===== config.mk =====
export PLATFORM = asap7
export DESIGN_NAME = snd_gain_mixer
export DESIGN_NICKNAME = d
export VERILOG_FILES = /design/src/rtl/snd_mix_pkg.sv /design/src/rtl/snd_mix_sat.sv /design/src/rtl/snd_gain_mixer.sv
export SDC_FILE = /design/constraint.sdc
export NUM_CORES = 2
export LEC_CHECK = 0
export ABC_CLOCK_PERIOD_IN_PS = 1030
export BUFFER_PORTS_ARGS = -buffer_cell BUFx4_ASAP7_75t_R
export CORE_MARGIN = 1.2
export CORE_UTILIZATION = 60
export CORNER = TC
export CTS_CLUSTER_SIZE = 12
export DETAILED_ROUTE_END_ITERATION = 8
export PLACE_DENSITY_LB_ADDON = 0.15
export SLEW_MARGIN = 20
export SYNTH_ARGS = -nofsm -noshare
export SYNTH_HDL_FRONTEND = slang
export SYNTH_SLANG_ARGS = --single-unit

===== constraint.sdc =====
# times in ps, capacitances in fF
create_clock -name clk -period 1030 [get_ports clk]
set_input_delay 51.5 -clock clk [delete_from_list [all_inputs] [get_ports clk]]
set_output_delay 51.5 -clock clk [all_outputs]
set_load 1 [all_outputs]

===== src/rtl/snd_mix_pkg.sv =====
// Shared constants for the snd_gain_mixer slice: gain format (4.4 unsigned) and channel count.
package snd_mix_pkg;
   localparam int                GAIN_W     = 8;
   localparam int                GAIN_FRAC  = 4;
   localparam logic [GAIN_W-1:0] GAIN_UNITY = 8'h10;
   localparam int                NUM_CH     = 4;
endpackage


===== src/rtl/snd_mix_sat.sv =====
// Signed saturator: narrows a WIN-bit value to WOUT bits, clamping to the rails and flagging a clip.
module snd_mix_sat #(
   parameter int WIN  = 27,
   parameter int WOUT = 16
) (
   input  logic signed [WIN-1:0]  i_val,
   output logic signed [WOUT-1:0] o_val,
   output logic                   o_clip
);
   logic w_fits;

   // The value fits when every bit above the output sign bit copies the input sign.
   assign w_fits = (i_val[WIN-1:WOUT-1] == {(WIN-WOUT+1){i_val[WIN-1]}});

   always_comb begin
      o_clip = !w_fits;
      if (w_fits) begin
         o_val = i_val[WOUT-1:0];
      end else if (i_val[WIN-1]) begin
         o_val = {1'b1, {(WOUT-1){1'b0}}};
      end else begin
         o_val = {1'b0, {(WOUT-1){1'b1}}};
      end
   end
endmodule


===== src/rtl/snd_gain_mixer.sv =====
// Four-channel signed mixer: per-channel 4.4 gain, sum, >>>4, saturate; two cen ticks of latency.
// Optional SND_MIX_PEAK_HOLD_EN stretches the peak flag for PEAK_HOLD cen ticks after a clip.
module snd_gain_mixer
   import snd_mix_pkg::*;
#(
   parameter int W0        = 16,
   parameter int W1        = 16,
   parameter int W2        = 16,
   parameter int W3        = 16,
   parameter int WOUT      = 16,
   parameter int PEAK_HOLD = 1024
) (
   input  logic                   clk,
   input  logic                   rst_n,
   input  logic                   cen,
   input  logic signed [W0-1:0]   ch0,
   input  logic signed [W1-1:0]   ch1,
   input  logic signed [W2-1:0]   ch2,
   input  logic signed [W3-1:0]   ch3,
   input  logic [GAIN_W-1:0]      gain0,
   input  logic [GAIN_W-1:0]      gain1,
   input  logic [GAIN_W-1:0]      gain2,
   input  logic [GAIN_W-1:0]      gain3,
   output logic signed [WOUT-1:0] mixed,
   output logic                   peak
);
   localparam int PW = WOUT + GAIN_W + 1;
   localparam int SW = WOUT + 11;

   logic signed [WOUT-1:0] w_ext  [NUM_CH];
   logic [GAIN_W-1:0]      w_gain [NUM_CH];
   logic signed [PW-1:0]   w_prod [NUM_CH];
   logic signed [PW-1:0]   r_prod [NUM_CH];
   logic signed [SW-1:0]   w_sum;
   logic signed [SW-1:0]   w_scaled;
   logic signed [WOUT-1:0] w_sat;
   logic                   w_clip;
   logic signed [WOUT-1:0] r_mixed;
   logic                   r_peak;

   // Channels wider than the output are not supported; this empty block marks such a build.
   if (W0 > WOUT || W1 > WOUT || W2 > WOUT || W3 > WOUT || PEAK_HOLD < 1) begin : g_invalid_params
   end

   assign w_ext[0]  = WOUT'(ch0);
   assign w_ext[1]  = WOUT'(ch1);
   assign w_ext[2]  = WOUT'(ch2);
   assign w_ext[3]  = WOUT'(ch3);
   assign w_gain[0] = gain0;
   assign w_gain[1] = gain1;
   assign w_gain[2] = gain2;
   assign w_gain[3] = gain3;

   for (genvar gi = 0; gi < NUM_CH; gi++) begin : g_mul
      assign w_prod[gi] = PW'(w_ext[gi]) * $signed(PW'({1'b0, w_gain[gi]}));
   end

   always_ff @(posedge clk) begin
      for (int i = 0; i < NUM_CH; i++) begin
         if (!rst_n) begin
            r_prod[i] <= '0;
         end else if (cen) begin
            r_prod[i] <= w_prod[i];
         end
      end
   end

   always_comb begin
      w_sum = '0;
      for (int i = 0; i < NUM_CH; i++) begin
         w_sum = w_sum + SW'(r_prod[i]);
      end
   end

   assign w_scaled = w_sum >>> GAIN_FRAC;

   snd_mix_sat #(
      .WIN  (SW),
      .WOUT (WOUT)
   ) u_sat (
      .i_val  (w_scaled),
      .o_val  (w_sat),
      .o_clip (w_clip)
   );

`ifdef SND_MIX_PEAK_HOLD_EN
   localparam int HOLD_CW = $clog2(PEAK_HOLD + 1);

   logic [HOLD_CW-1:0] r_hold_cnt;

   // Peak stays up for the clip tick plus PEAK_HOLD clean ticks after it.
   always_ff @(posedge clk) begin
      if (!rst_n) begin
         r_mixed    <= '0;
         r_peak     <= 1'b0;
         r_hold_cnt <= '0;
      end else if (cen) begin
         r_mixed <= w_sat;
         if (w_clip) begin
            r_hold_cnt <= HOLD_CW'(PEAK_HOLD);
            r_peak     <= 1'b1;
         end else if (r_hold_cnt != '0) begin
            r_hold_cnt <= r_hold_cnt - 1'b1;
            r_peak     <= 1'b1;
         end else begin
            r_peak     <= 1'b0;
         end
      end
   end
`else
   always_ff @(posedge clk) begin
      if (!rst_n) begin
         r_mixed <= '0;
         r_peak  <= 1'b0;
      end else if (cen) begin
         r_mixed <= w_sat;
         r_peak  <= w_clip;
      end
   end
`endif

   assign mixed = r_mixed;
   assign peak  = r_peak;
endmodule


# --- Yosys cells after proc, flatten, opt, wreduce, memory -nomap -nowiden ---
# Memories as Yosys holds them, arrays and structs flattened.
# Cells that the tools add are included.
word_totals:
  reg_bits: 17
  latchBits: 0
  ram_bits: 100
  rom_bits: 0
  n_memories: 1
classes:
  n_addsub: 3
  n_mul: 4
  div_mod_pow: 0
  order_cmp: 0
  n_eq_ne: 1
  n_shift: 0
  n_mux: 10
  bitwise: 4
  reduce_logical: 1
memory_table:
  columns: ["memory", "words", "width", "rd", "rd_ports_with_merged_regs", "write_ports", "line_no", "source"]
  rows:
  - ["r_prod", 4, 25, 4, 0, 4, "snd_gain_mixer.sv:33", "logic signed [PW-1:0] r_prod [NUM_CH];"]
op_table:
  columns: ["cell", "n"]
  rows:
  - ["16-bit by 9-bit multiplier with 25-bit output", 4]
  - ["25-bit two-way mux", 4]
  - ["16-bit two-way mux", 2]
  - ["26-bit by 25-bit adder with 27-bit output", 1]
  - ["27-bit by 25-bit adder with 27-bit output", 1]
  - ["25-bit by 25-bit adder with 26-bit output", 1]
  - ["7-bit equality test", 1]
  - ["1-bit two-way mux", 4]
  - ["1-bit bitwise OR", 4]
  - ["1-bit logical NOT", 1]

# --- Logic depth before layout (Yosys ltp) ---
# Gate-level depths: netlist (run 1).
logic_depth:
  depth_word: 5
  ltp_mapped: 23
  ltp_nobuf: 22

# --- By module ---
# From an unflattened synthesis (run 1), not the netlist that was laid out.
hier_totals:
  cells_unflattened: 3232
  hier_area_um2: 363.057
modules_own_cells:
  columns: ["mod", "instances", "cells_each", "area_per_inst_um2"]
  rows:
  - ["snd_gain_mixer", 1, 3202, 360.126]
  - ["snd_mix_sat", 1, 30, 2.931]

# --- Least setup slack after synthesis (run 1) ---
# Ideal clock, no wire load.
synth_path:
  path_kind: "input port to flip-flop"
  start: "in gain1[0]"
  end: "mem r_prod[1][23] (netlist name)"
  setup_ps: 20.2
  arrival_ps: 806.5
  path_slack_ps: 203.3
  path_stages: 23
  n_path_buf: 2
  cell_sequence: "BUFx2 BUFx2 AND2x2 FAx1 INVx1 FAx1 INVx1 XNOR2x2 XNOR2x2 FAx1 INVx1 FAx1 MAJx2 MAJx2 AO221x1 AO221x1 AO221x1 OA211x2 OR4x1 MAJx2 OA21x2 XNOR2x2 AO22x1"
synth_lines:
  columns: ["element", "line_no", "source"]
  rows:
  - ["start: declaration", "snd_gain_mixer.sv:21", "input logic [GAIN_W-1:0] gain1,"]
  - ["end: declaration", "snd_gain_mixer.sv:33", null]

==> reports/metrics.yaml, run 1 <==
outcome: "finished clean"
fin_nets: 3719
setup_viol: 0
endpoint_kind: "flop"
fin_setup_tns_ps: 0
finalHoldViolCount: 0
fillCellCount: 3363
vias: 24300
drive_gt1_share_pct: 40.8
synth-warning-count: 1
pwr-share-clk_pct: 8.1
hp-class: "in -> reg"
fp.dieH_um: 27.0
post-cts-setup-buffers: 0
core_um2: 597
diodes: 0
cts_tree: "built"
pwr-share-seq_pct: 8.4
grt_max_degree: 78
syn_area_per_cell_um2: 0.112
yosys.area.top_type: "FAx1"
ys_seq_elements: 117
cp-endpoint: "r_prod[1][23]"
vias_per_cell: 7.14
io_pins: 116
hold_start: "ch0[0]"
yosysTopAreaCellShare_pct: 23.1
hold_buffers: 0
combPwrFrac_pct: 83.5
ys_types: 46
clockRootBuffer: "BUFx8"
drc: 0
dp_hpwl_um: 5690
cts_made_buffers: 17
cts.sink_count: 117
whs_ps: 32.4
clkSlewWorstSetupHoldPaths_ps: 12
die_w_um: 27.0
period_share_pct: 75.1
syn_area_um2: 364
syn2layout_area_growth_pct: 3.50
period_minus_slack_ps: 774
wl_per_cell_um: 1.99
p_leak_nw: 283
power.density_nw_per_um2: 7350
place_area_um2: 369
syn-num-nets: 3748
r2r_cells: 15
rsz0062_at_grt: "no"
std_cell_rows: 90
syn_inst: 3238
switching_share_pct: 44.4
p_sw_mw: 1.23
r2r_end: "mixed[5]"
max_slew_margin_pct: 27.5
start_util_pct: 61.0
routed_wl_um: 6750
first_pass_iters: 4
irDropWorstVdd_v: 0.00362
dp_cells: 3370
crit_path_start_kind: "input port"
r2r_start: "r_prod[0][7]"
drt_iter0_markers: 526
yosys_most_used_dff: "DFFHQNx1"
max_freq_mhz: 1290
path_class: "in -> reg"
tightest_slew_ps: 232
drtAntennaViolNets: 0
grt-ovfl-total: 0
grt_pass1_vias: 24100
design_area_um2: 377
startpoint: "gain1[0]"
ys_seq_area_share_pct: 9.37
fin_skew_ps: 6.41
cp_data_arrival_time_ps: 832
post_cts_resize_count: 0
clockBufferDepth: 2
ys_async_sr_fraction_pct: 0
grt_pass1_wl_um: 11400
regToRegSetupSlack_ps: 367
gp_congestion: 0.596
critPathMaxFanout: 20
die-area_um2: 730
insertion_delay_ps: 78
grt.total_usage_pct: 11.5
io_buffers: 115
drv_cap: 0
final_cells: 3402
synthTopCellsByArea: "FAx1 23%, AND2x2 11%, XNOR2x2 10%"
required_ps: 1088
cell_internal_pwr_mw: 1.54
slew_violations: 0
cts-htree-levels: 4
Yosys cell counts, types with 57 or more instances:
cell type	number
XNOR2x2	232
BUFx2	160
INVx1	759
OA21x2	68
OR2x2	84
NAND2x1	185
MAJx2	122
AO21x1	57
FAx1	411
AND2x2	466
AND3x1	89
XOR2x2	108
DFFHQNx1	117
AO22x1	67
flip-flops by register name, summed over array words and instances, names as in the netlist:
register / cells
r_prod: 100
mixed: 16
peak: 1
power by group through the flow:
stage	registers (mW)	logic (mW)	clock network [mW]
finish	0.233	2.31	0.223
global route	0.235	2.43	0.229
CTS	0.233	2.32	0.224
detailed placement	0.237	2.31	0
global placement	0.236	2.29	0
floorplan	0.233	2.12	0
placed cells by master (no fill, tap or decap), types with 17 or more instances in the layout:
cell type,count
OA211x2,51
AO22x1,67
DFFHQNx1,117
INVx1,758
XNOR2x2,232
AND3x1,89
AND2x2,466
BUFx4,115
OR2x2,84
NAND2x1,185
AO21x1,57
MAJx2,122
XOR2x2,108
OR3x1,52
AOI21x1,17
OA21x2,68
FAx1,411
NOR2x1,50
per-layer routing:
layer | wire (um) | global-route usage, % | vias up
M7 | 0 | 0 | -
M6 | 0 | 0 | 0
M5 | 144 | 1.53 | 0
M4 | 575 | 1.62 | 112
M3 | 3620 | 25.3 | 1193
M2 | 2410 | 26.9 | 14100
M1 | - | - | 8833
worst min-delay path by stage:
stage / to / slack (ps) / depth (start not counted)
floorplan: mixed[10] / 51 / 1
global placement: r_prod[0][14] / 52 / 1
detailed placement: mixed[13] / 52 / 1
CTS: r_prod[0][0] / 29 / 3
global route: r_prod[0][0] / 30 / 3
finish: r_prod[0][0] / 32 / 3
stage by stage:
| step | power [mW] | util (%) | setup slack (ps) |
|---|---|---|---|
| floorplan | 2.35 | - | 203 |
| global placement | 2.53 | 61.8 | 192 |
| detailed placement | 2.55 | 61.8 | 173 |
| CTS | 2.78 | 63.1 | 255 |
| global route | 2.89 | 63.1 | 225 |
| finish | 2.77 | 63.1 | 256 |
cells by family (layout without fill, tap and decap cells):
group                    after synthesis  count (layout)  share of synthesized area (%)
AND/OR/NAND/NOR                      972             972                           23.8
buffers and inverters                925             909                           12.5
adder cells (fa/ha/maj)              533             533                           27.5
AO/OA/AOI/OAI                        348             348                           11.7
XOR/XNOR                             343             343                           15.1
flip-flops                           117             117                           9.37
worst max-delay path, cell delays in order:
cell	delay, ps
BUFx4	35
NAND2x1	24
FAx1	74
FAx1	85
XOR2x2	47
FAx1	86
INVx1	31
FAx1	31
MAJx2	39
MAJx2	30
AO221x1	36
AO221x1	33
AO221x1	37
OA211x2	42
OR4x1	35
MAJx2	33
OA21x2	27
XNOR2x2	28
AO22x1	21
cell type report:
type	instances	area [um2]	share of cell area, %
clock buffer	26	7.28	1.93
clock inverter	6	0.583	0.155
inverter	759	33.2	8.82
multi-input combinational	2196	284	75.5
sequential	117	34.1	9.06
tap	180	5.25	1.39
timing repair buffer	118	12.0	3.19
Power figures use the tool's default switching activity.
==> inputs of run 2 (changes only) <==
--- a/config.mk
+++ b/config.mk
@@ -5,10 +5,11 @@
 export SDC_FILE = /design/constraint.sdc
 export NUM_CORES = 2
 export LEC_CHECK = 0
-export ABC_CLOCK_PERIOD_IN_PS = 1030
+export ABC_AREA = 1
+export ABC_CLOCK_PERIOD_IN_PS = 702
 export BUFFER_PORTS_ARGS = -buffer_cell BUFx4_ASAP7_75t_R
 export CORE_MARGIN = 1.2
-export CORE_UTILIZATION = 60
+export CORE_UTILIZATION = 58
 export CORNER = TC
 export CTS_CLUSTER_SIZE = 12
 export DETAILED_ROUTE_END_ITERATION = 8
==> constraint.sdc (replaced) <==
# times in ps, capacitances in fF
create_clock -name clk -period 702 [get_ports clk]
set_input_delay 35.1 -clock clk [delete_from_list [all_inputs] [get_ports clk]]
set_output_delay 35.1 -clock clk [all_outputs]
set_load 1 [all_outputs]
==> run 2 against run 1 <==
  * Combinational power grew 67%
  * Global-route usage shrank 0.70 points
  * First-iteration DRC count grew 0.95%
  * Area after synthesis grew 1.7%
  * Core utilization shrank 1.7 points
  * Setup slack lost 190 ps
  * Power grew 63%
  * Hold slack lost 30 ps
  * Count of clock-buffer cells in the layout shrank 9
  * Clock skew grew 4.7 ps
  * Synthesized cell count grew 4.8%
  * Non-clock buffer count grew 18
==> reports/metrics.yaml, run 2 <==
insertion_delay_ps: 83
ys_types: 42
ys_seq_elements: 117
period_share_pct: 90.3
syn-num-nets: 3904
rsz0062_at_grt: "no"
grt_pass1_vias: 24600
use_m4_pct: 1.45
fin_setup_tns_ps: 0
cp_cell_sequence: "INVx1 > FAx1 > INVx1 > FAx1 > XNOR2x2 > NOR2x1 > NAND2x1 > INVx2 > AOI21x1 > OAI21x1 > AOI21x1 > NOR2x1 > OAI21x1 > NAND2x1 > OAI21x1 > NAND2x2 > BUFx3 > NOR3x1 > OAI21x1 > NAND2x2"
start_util_pct: 58.5
syn_inst: 3394
regMostFlops: "r_prod"
cpMaxStageDelayCell: "FAx1"
fin_nets: 3933
ys_async_sr_fraction_pct: 0
synth_common_cells: "848 x INVx1, 543 x AND2x2, 411 x FAx1"
syn_area_um2: 370
endpoint_kind: "flop"
syn_area_per_cell_um2: 0.109
synth-warning-count: 1
synthTopCellsByArea: "FAx1 23%, AND2x2 13%, XOR2x2 11%"
std_cell_rows: 93
yosysTopAreaCellShare_pct: 22.7
drtAntennaViolNets: 0
grt_use_m2_pct: 26.1
path_class: "reg -> reg"
die-area_um2: 765
grt_max_degree: 60
grt.total_usage_pct: 10.8
outcome: "finished clean"
largest_register_ffs: 100
clockBufferDepth: 2
final_cell_mix: "848 x INVx1, 543 x AND2x2, 411 x FAx1, 265 x XOR2x2, 235 x NAND2x1"
synth.most_common_cell: "INVx1"
critPathMaxFanout: 16
clkSlewWorstSetupHoldPaths_ps: 14
power.density_nw_per_um2: 11600
tightest_slew_ps: 218
irDropWorstVdd_v: 0.00599
core_um2: 633
grt-ovfl-total: 0
gp_congestion: 0.591
regArea_um2: 34.1
slew_violations: 0
wl_per_cell_um: 1.77
required_ps: 763
crit_path_start_kind: "flop"
max_stage_delay_ps: 105
max_freq_mhz: 1580
setup_viol: 0
drive_gt1_share_pct: 32.7
p_leak_nw: 285
dp_hpwl_um: 5730
io_buffers: 115
cp_data_arrival_time_ps: 695
drt_iter0_markers: 531
first_pass_iters: 4
routed_wl_um: 6510
hp-class: "in -> reg"
multi_input_area_um2: 289
cts-htree-levels: 4
syn2layout_area_growth_pct: 5.03
yosys_most_used_dff: "DFFHQNx1"
cp_top_family: "adder cells"
layout_commonest_cell: "INVx1"
ys_seq_area_share_pct: 9.21
cts.sink_count: 117
fillCellCount: 3557
fp.dieH_um: 27.7
grt-busiest-layer: "M2"
drv_cap: 0
grt_pass1_wl_um: 11300
path_buf_inv: 4
die_w_um: 27.7
finalHoldViolCount: 0
diodes: 0
io_pins: 116
period_minus_slack_ps: 634
yosys.area.top_type: "FAx1"
cts_made_buffers: 17
clockRootBuffer: "BUFx8"
vias: 24400
use_m3_pct: 23.3
cp_common_cell: "OAI21x1"
max_slew_margin_pct: 31.7
utilization_pct: 61.4
drc: 0
vias_per_cell: 6.64
cts_tree: "built"
fin_skew_ps: 11.1
## run 2: cell types whose count changed in the layout (fill, tap and decap cells not counted), moves of 69 or more
| cell | before | now |
|---|---|---|
| AND2x2 | 466 | 543 |
| AOI21x1 | 17 | 89 |
| INVx1 | 758 | 848 |
| MAJx2 | 122 | 9 |
| NOR2x1 | 50 | 208 |
| OAI21x1 | 14 | 108 |
| OR2x2 | 84 | 15 |
| XNOR2x2 | 232 | 58 |
| XOR2x2 | 108 | 265 |
## run 2: cell families after synthesis
family / Yosys count / synth area share (%)
flops: 117 / 9.21
simple gates: 1084 / 26.5
buf+inv: 981 / 12.8
compound gates: 469 / 14.5
fa+ha+maj: 420 / 23.0
xor+xnor: 323 / 14.0
## run 2: worst paths after layout
kind,start,endpoint,slack [ps],depth (start not counted)
max,r_prod[0][13],mixed[3],68,20
min,rst_n,r_prod[3][24],3,4
max reg2reg,r_prod[0][13],mixed[3],68,20
min reg2reg,r_prod[1][6],r_prod[1][6],51,1
## run 2: per-stage QoR
step           setup WS (ps)  power (mW)  std cells  hold slack [ps]  instance area [um2]
6_report                68.3        4.51       3669             2.54                  389
3_5_place_dp            5.76        4.22       3631             51.8                  380
2_1_floorplan           26.6        3.86       3394             45.3                  370
5_1_grt                 31.7        4.72       3669             2.87                  389
4_1_cts                 71.7        4.53       3667            0.959                  389
3_3_place_gp            14.0        4.19       3631             51.5                  380
## run 2: metal layers
layer,routed length [um],up-vias,share of wire (%)
M7,0,-,0
M6,0,0,0
M5,102,0,1.6
M4,489,95,7.5
M3,3420,1060,53
M2,2490,14000,38
M1,-,9191,-
## run 2: timing repair
item | 4_1_cts | 5_1_grt
endpoints found under the hold margin | 5 | 2
setup buffers | 0 | 0
hold buffers | 4 | 2
resized for setup | 0 | 0
## run 2: worst reg2reg max path, delay by kind of cell (launching register included)
| kind | cells | stage delay [ps] |
|---|---|---|
| simple gates | 7 | 135 |
| compound gates | 6 | 122 |
| buf+inv | 4 | 102 |
| flops | 1 | 48 |
| fa+ha+maj | 2 | 154 |
| xor+xnor | 1 | 51 |
## run 2: cell type report
type,instances,area share (%)
inverters,855,9.65
well taps,233,1.75
flip-flops and latches,117,8.77
clock buffers,17,1.36
repair buffers,136,3.47
multi-input cells,2296,74.3
clock inverters,15,0.746
## run 2: power by group
part           total [mW]  internal (mW)  switching (mW)
logic                3.86           1.73            2.13
clock network       0.306          0.178           0.128
registers           0.345          0.316          0.0293
==> inputs of run 3 (changes only) <==
--- a/config.mk
+++ b/config.mk
@@ -14,6 +14,7 @@
 export CTS_CLUSTER_SIZE = 12
 export DETAILED_ROUTE_END_ITERATION = 8
 export PLACE_DENSITY_LB_ADDON = 0.15
+export REMOVE_ABC_BUFFERS = 1
 export SLEW_MARGIN = 20
 export SYNTH_ARGS = -nofsm -noshare
 export SYNTH_HDL_FRONTEND = slang
==> run 3 against run 2 <==
  * Combinational power is essentially flat
  * Maximum frequency grew 0.46%
  * Via count grew 0.30%
  * Sequential share of layout area is essentially flat
  * Register-to-register slack gained 3 ps
  * Clock skew shrank 3.2 ps
  * Die area is the same
  * Power grew 0.57%
  * Sequential power is essentially flat
  * Cell area is essentially flat
==> reports/metrics.yaml, run 3 (synthesis results as in run 2) <==
max_freq_mhz: 1590
critPathMaxFanout: 15
core_um2: 633
slew_violations: 0
drt_iter0_markers: 471
grt.total_usage_pct: 10.8
whs_ps: 4.87
utilization_pct: 61.4
rsz0062_at_grt: "no"
path_class: "reg -> reg"
wl_per_cell_um: 1.77
vias_per_cell: 6.66
hold_start: "ch1[0]"
p_leak_nw: 286
fin_nets: 3931
fin_setup_tns_ps: 0
clockRootBuffer: "BUFx8"
cts-htree-levels: 4
die-area_um2: 765
cts_made_buffers: 17
final_cell_mix: "848 x INVx1, 543 x AND2x2, 411 x FAx1, 265 x XOR2x2, 235 x NAND2x1"
r2r_cells: 20
regMostFlops: "r_prod"
crit_path_start_kind: "flop"
drt-m2-wl_um: 2450
insertion_delay_ps: 81
largest_register_ffs: 100
grt_use_m2_pct: 25.7
regToRegSetupSlack_ps: 71
clockBufferDepth: 2
grt-busiest-layer: "M2"
cts_tree: "built"
start_util_pct: 58.5
std_cell_rows: 93
period_share_pct: 89.9
finalHoldViolCount: 0
grt_pass1_wl_um: 11300
fin_skew_ps: 7.93
use_m3_pct: 23.4
drive_gt1_share_pct: 32.7
m3_length_um: 3490
irDropWorstVdd_v: 0.00663
outcome: "finished clean"
hp-class: "in -> reg"
gp_congestion: 0.572
first_pass_iters: 4
wl_m4_um: 474
endpoint_kind: "flop"
r2r_end: "mixed[0]"
clkSlewWorstSetupHoldPaths_ps: 13
diodes: 0
cp_common_cell: "INVx1"
pre_cts_slack_ps: 1.33
final_cells: 3667
place_area_um2: 380
vias: 24400
multi_input_area_um2: 289
cp_cell_sequence: "INVx1 > FAx1 > INVx1 > FAx1 > XOR2x2 > AND2x2 > INVx1 > NOR2x1 > INVx1 > OA21x2 > OAI21x1 > NAND2x1 > AOI21x1 > OAI21x1 > INVx1 > NOR3x1 > AOI21x1 > BUFx3 > OAI21x1 > NAND2x2"
holdPathEnd: "r_prod[1][0]"
max_stage_delay_ps: 88
use_m4_pct: 1.72
drv_cap: 0
layout_commonest_cell: "INVx1"
drc: 0
period_minus_slack_ps: 631
routed_wl_um: 6510
setup_viol: 0
io_buffers: 115
fillCellCount: 3586
die_w_um: 27.7
dp_hpwl_um: 5770
max_slew_margin_pct: 37.5
fp.dieH_um: 27.7
grt-ovfl-total: 0
regArea_um2: 34.1
dp_cells: 3630
cp_data_arrival_time_ps: 695
io_pins: 116
cts.sink_count: 117
total_power_mw: 4.53
worst_slack_ps: 71.2
grt_max_degree: 59
grt_pass1_vias: 24400
required_ps: 766
tightest_slew_ps: 200
syn2layout_area_growth_pct: 5.03
holdPathStages: 2
cpMaxStageDelayCell: "FAx1"
drtAntennaViolNets: 0
r2r_start: "r_prod[0][14]"
power.density_nw_per_um2: 11700
design_area_um2: 389
==> run 3: where the power goes <==
group          internal, mW  switching [mW]  leakage, nW
Combinational          1.73            2.13          247
Clock                 0.223           0.110         12.3
Sequential            0.316          0.0299         26.4
Total                  2.27            2.27          286
==> run 3: layout make-up <==
type | instances | area share, %
Sequential cell | 117 | 8.77
Tap cell | 233 | 1.75
Multi-Input combinational cell | 2296 | 74.3
Inverter | 855 | 9.65
Timing Repair Buffer | 134 | 3.43
Clock inverter | 8 | 0.322
Clock buffer | 24 | 1.83
==> run 3: worst max path at each step <==
stage | from | end
2_1_floorplan | r_prod[0][13] | mixed[0]
3_3_place_gp | gain1[1] | r_prod[1][23]
3_5_place_dp | gain1[1] | r_prod[1][23]
4_1_cts | r_prod[0][13] | mixed[1]
5_1_grt | r_prod[0][13] | mixed[10]
6_report | r_prod[0][14] | mixed[0]
==> run 3: worst max-delay path, delay by kind of cell (launching register included) <==
kind / cells / cell delay [ps]
AOI/OAI and AO/OA: 6 / 144
xor gates and xnor gates: 1 / 59
adders and majority gates: 2 / 133
buffers and inverters: 6 / 127
DFF: 1 / 47
and+or+nand+nor: 5 / 97
==> run 3: what timing repair did <==
action,in CTS,in global routing
endpoints found under the hold margin,4,0
endpoints found under the setup margin,0,0
resized for setup,0,0
hold buffers,5,0
setup buffers,0,0
==> run 3: metal layers <==
metal / up-vias / part of all wire (%)
M4: 102 / 7.3
M3: 1025 / 54
M2: 14100 / 38
M7: - / 0
M5: 2 / 1.4
M6: 0 / 0.046
M1: 9191 / -
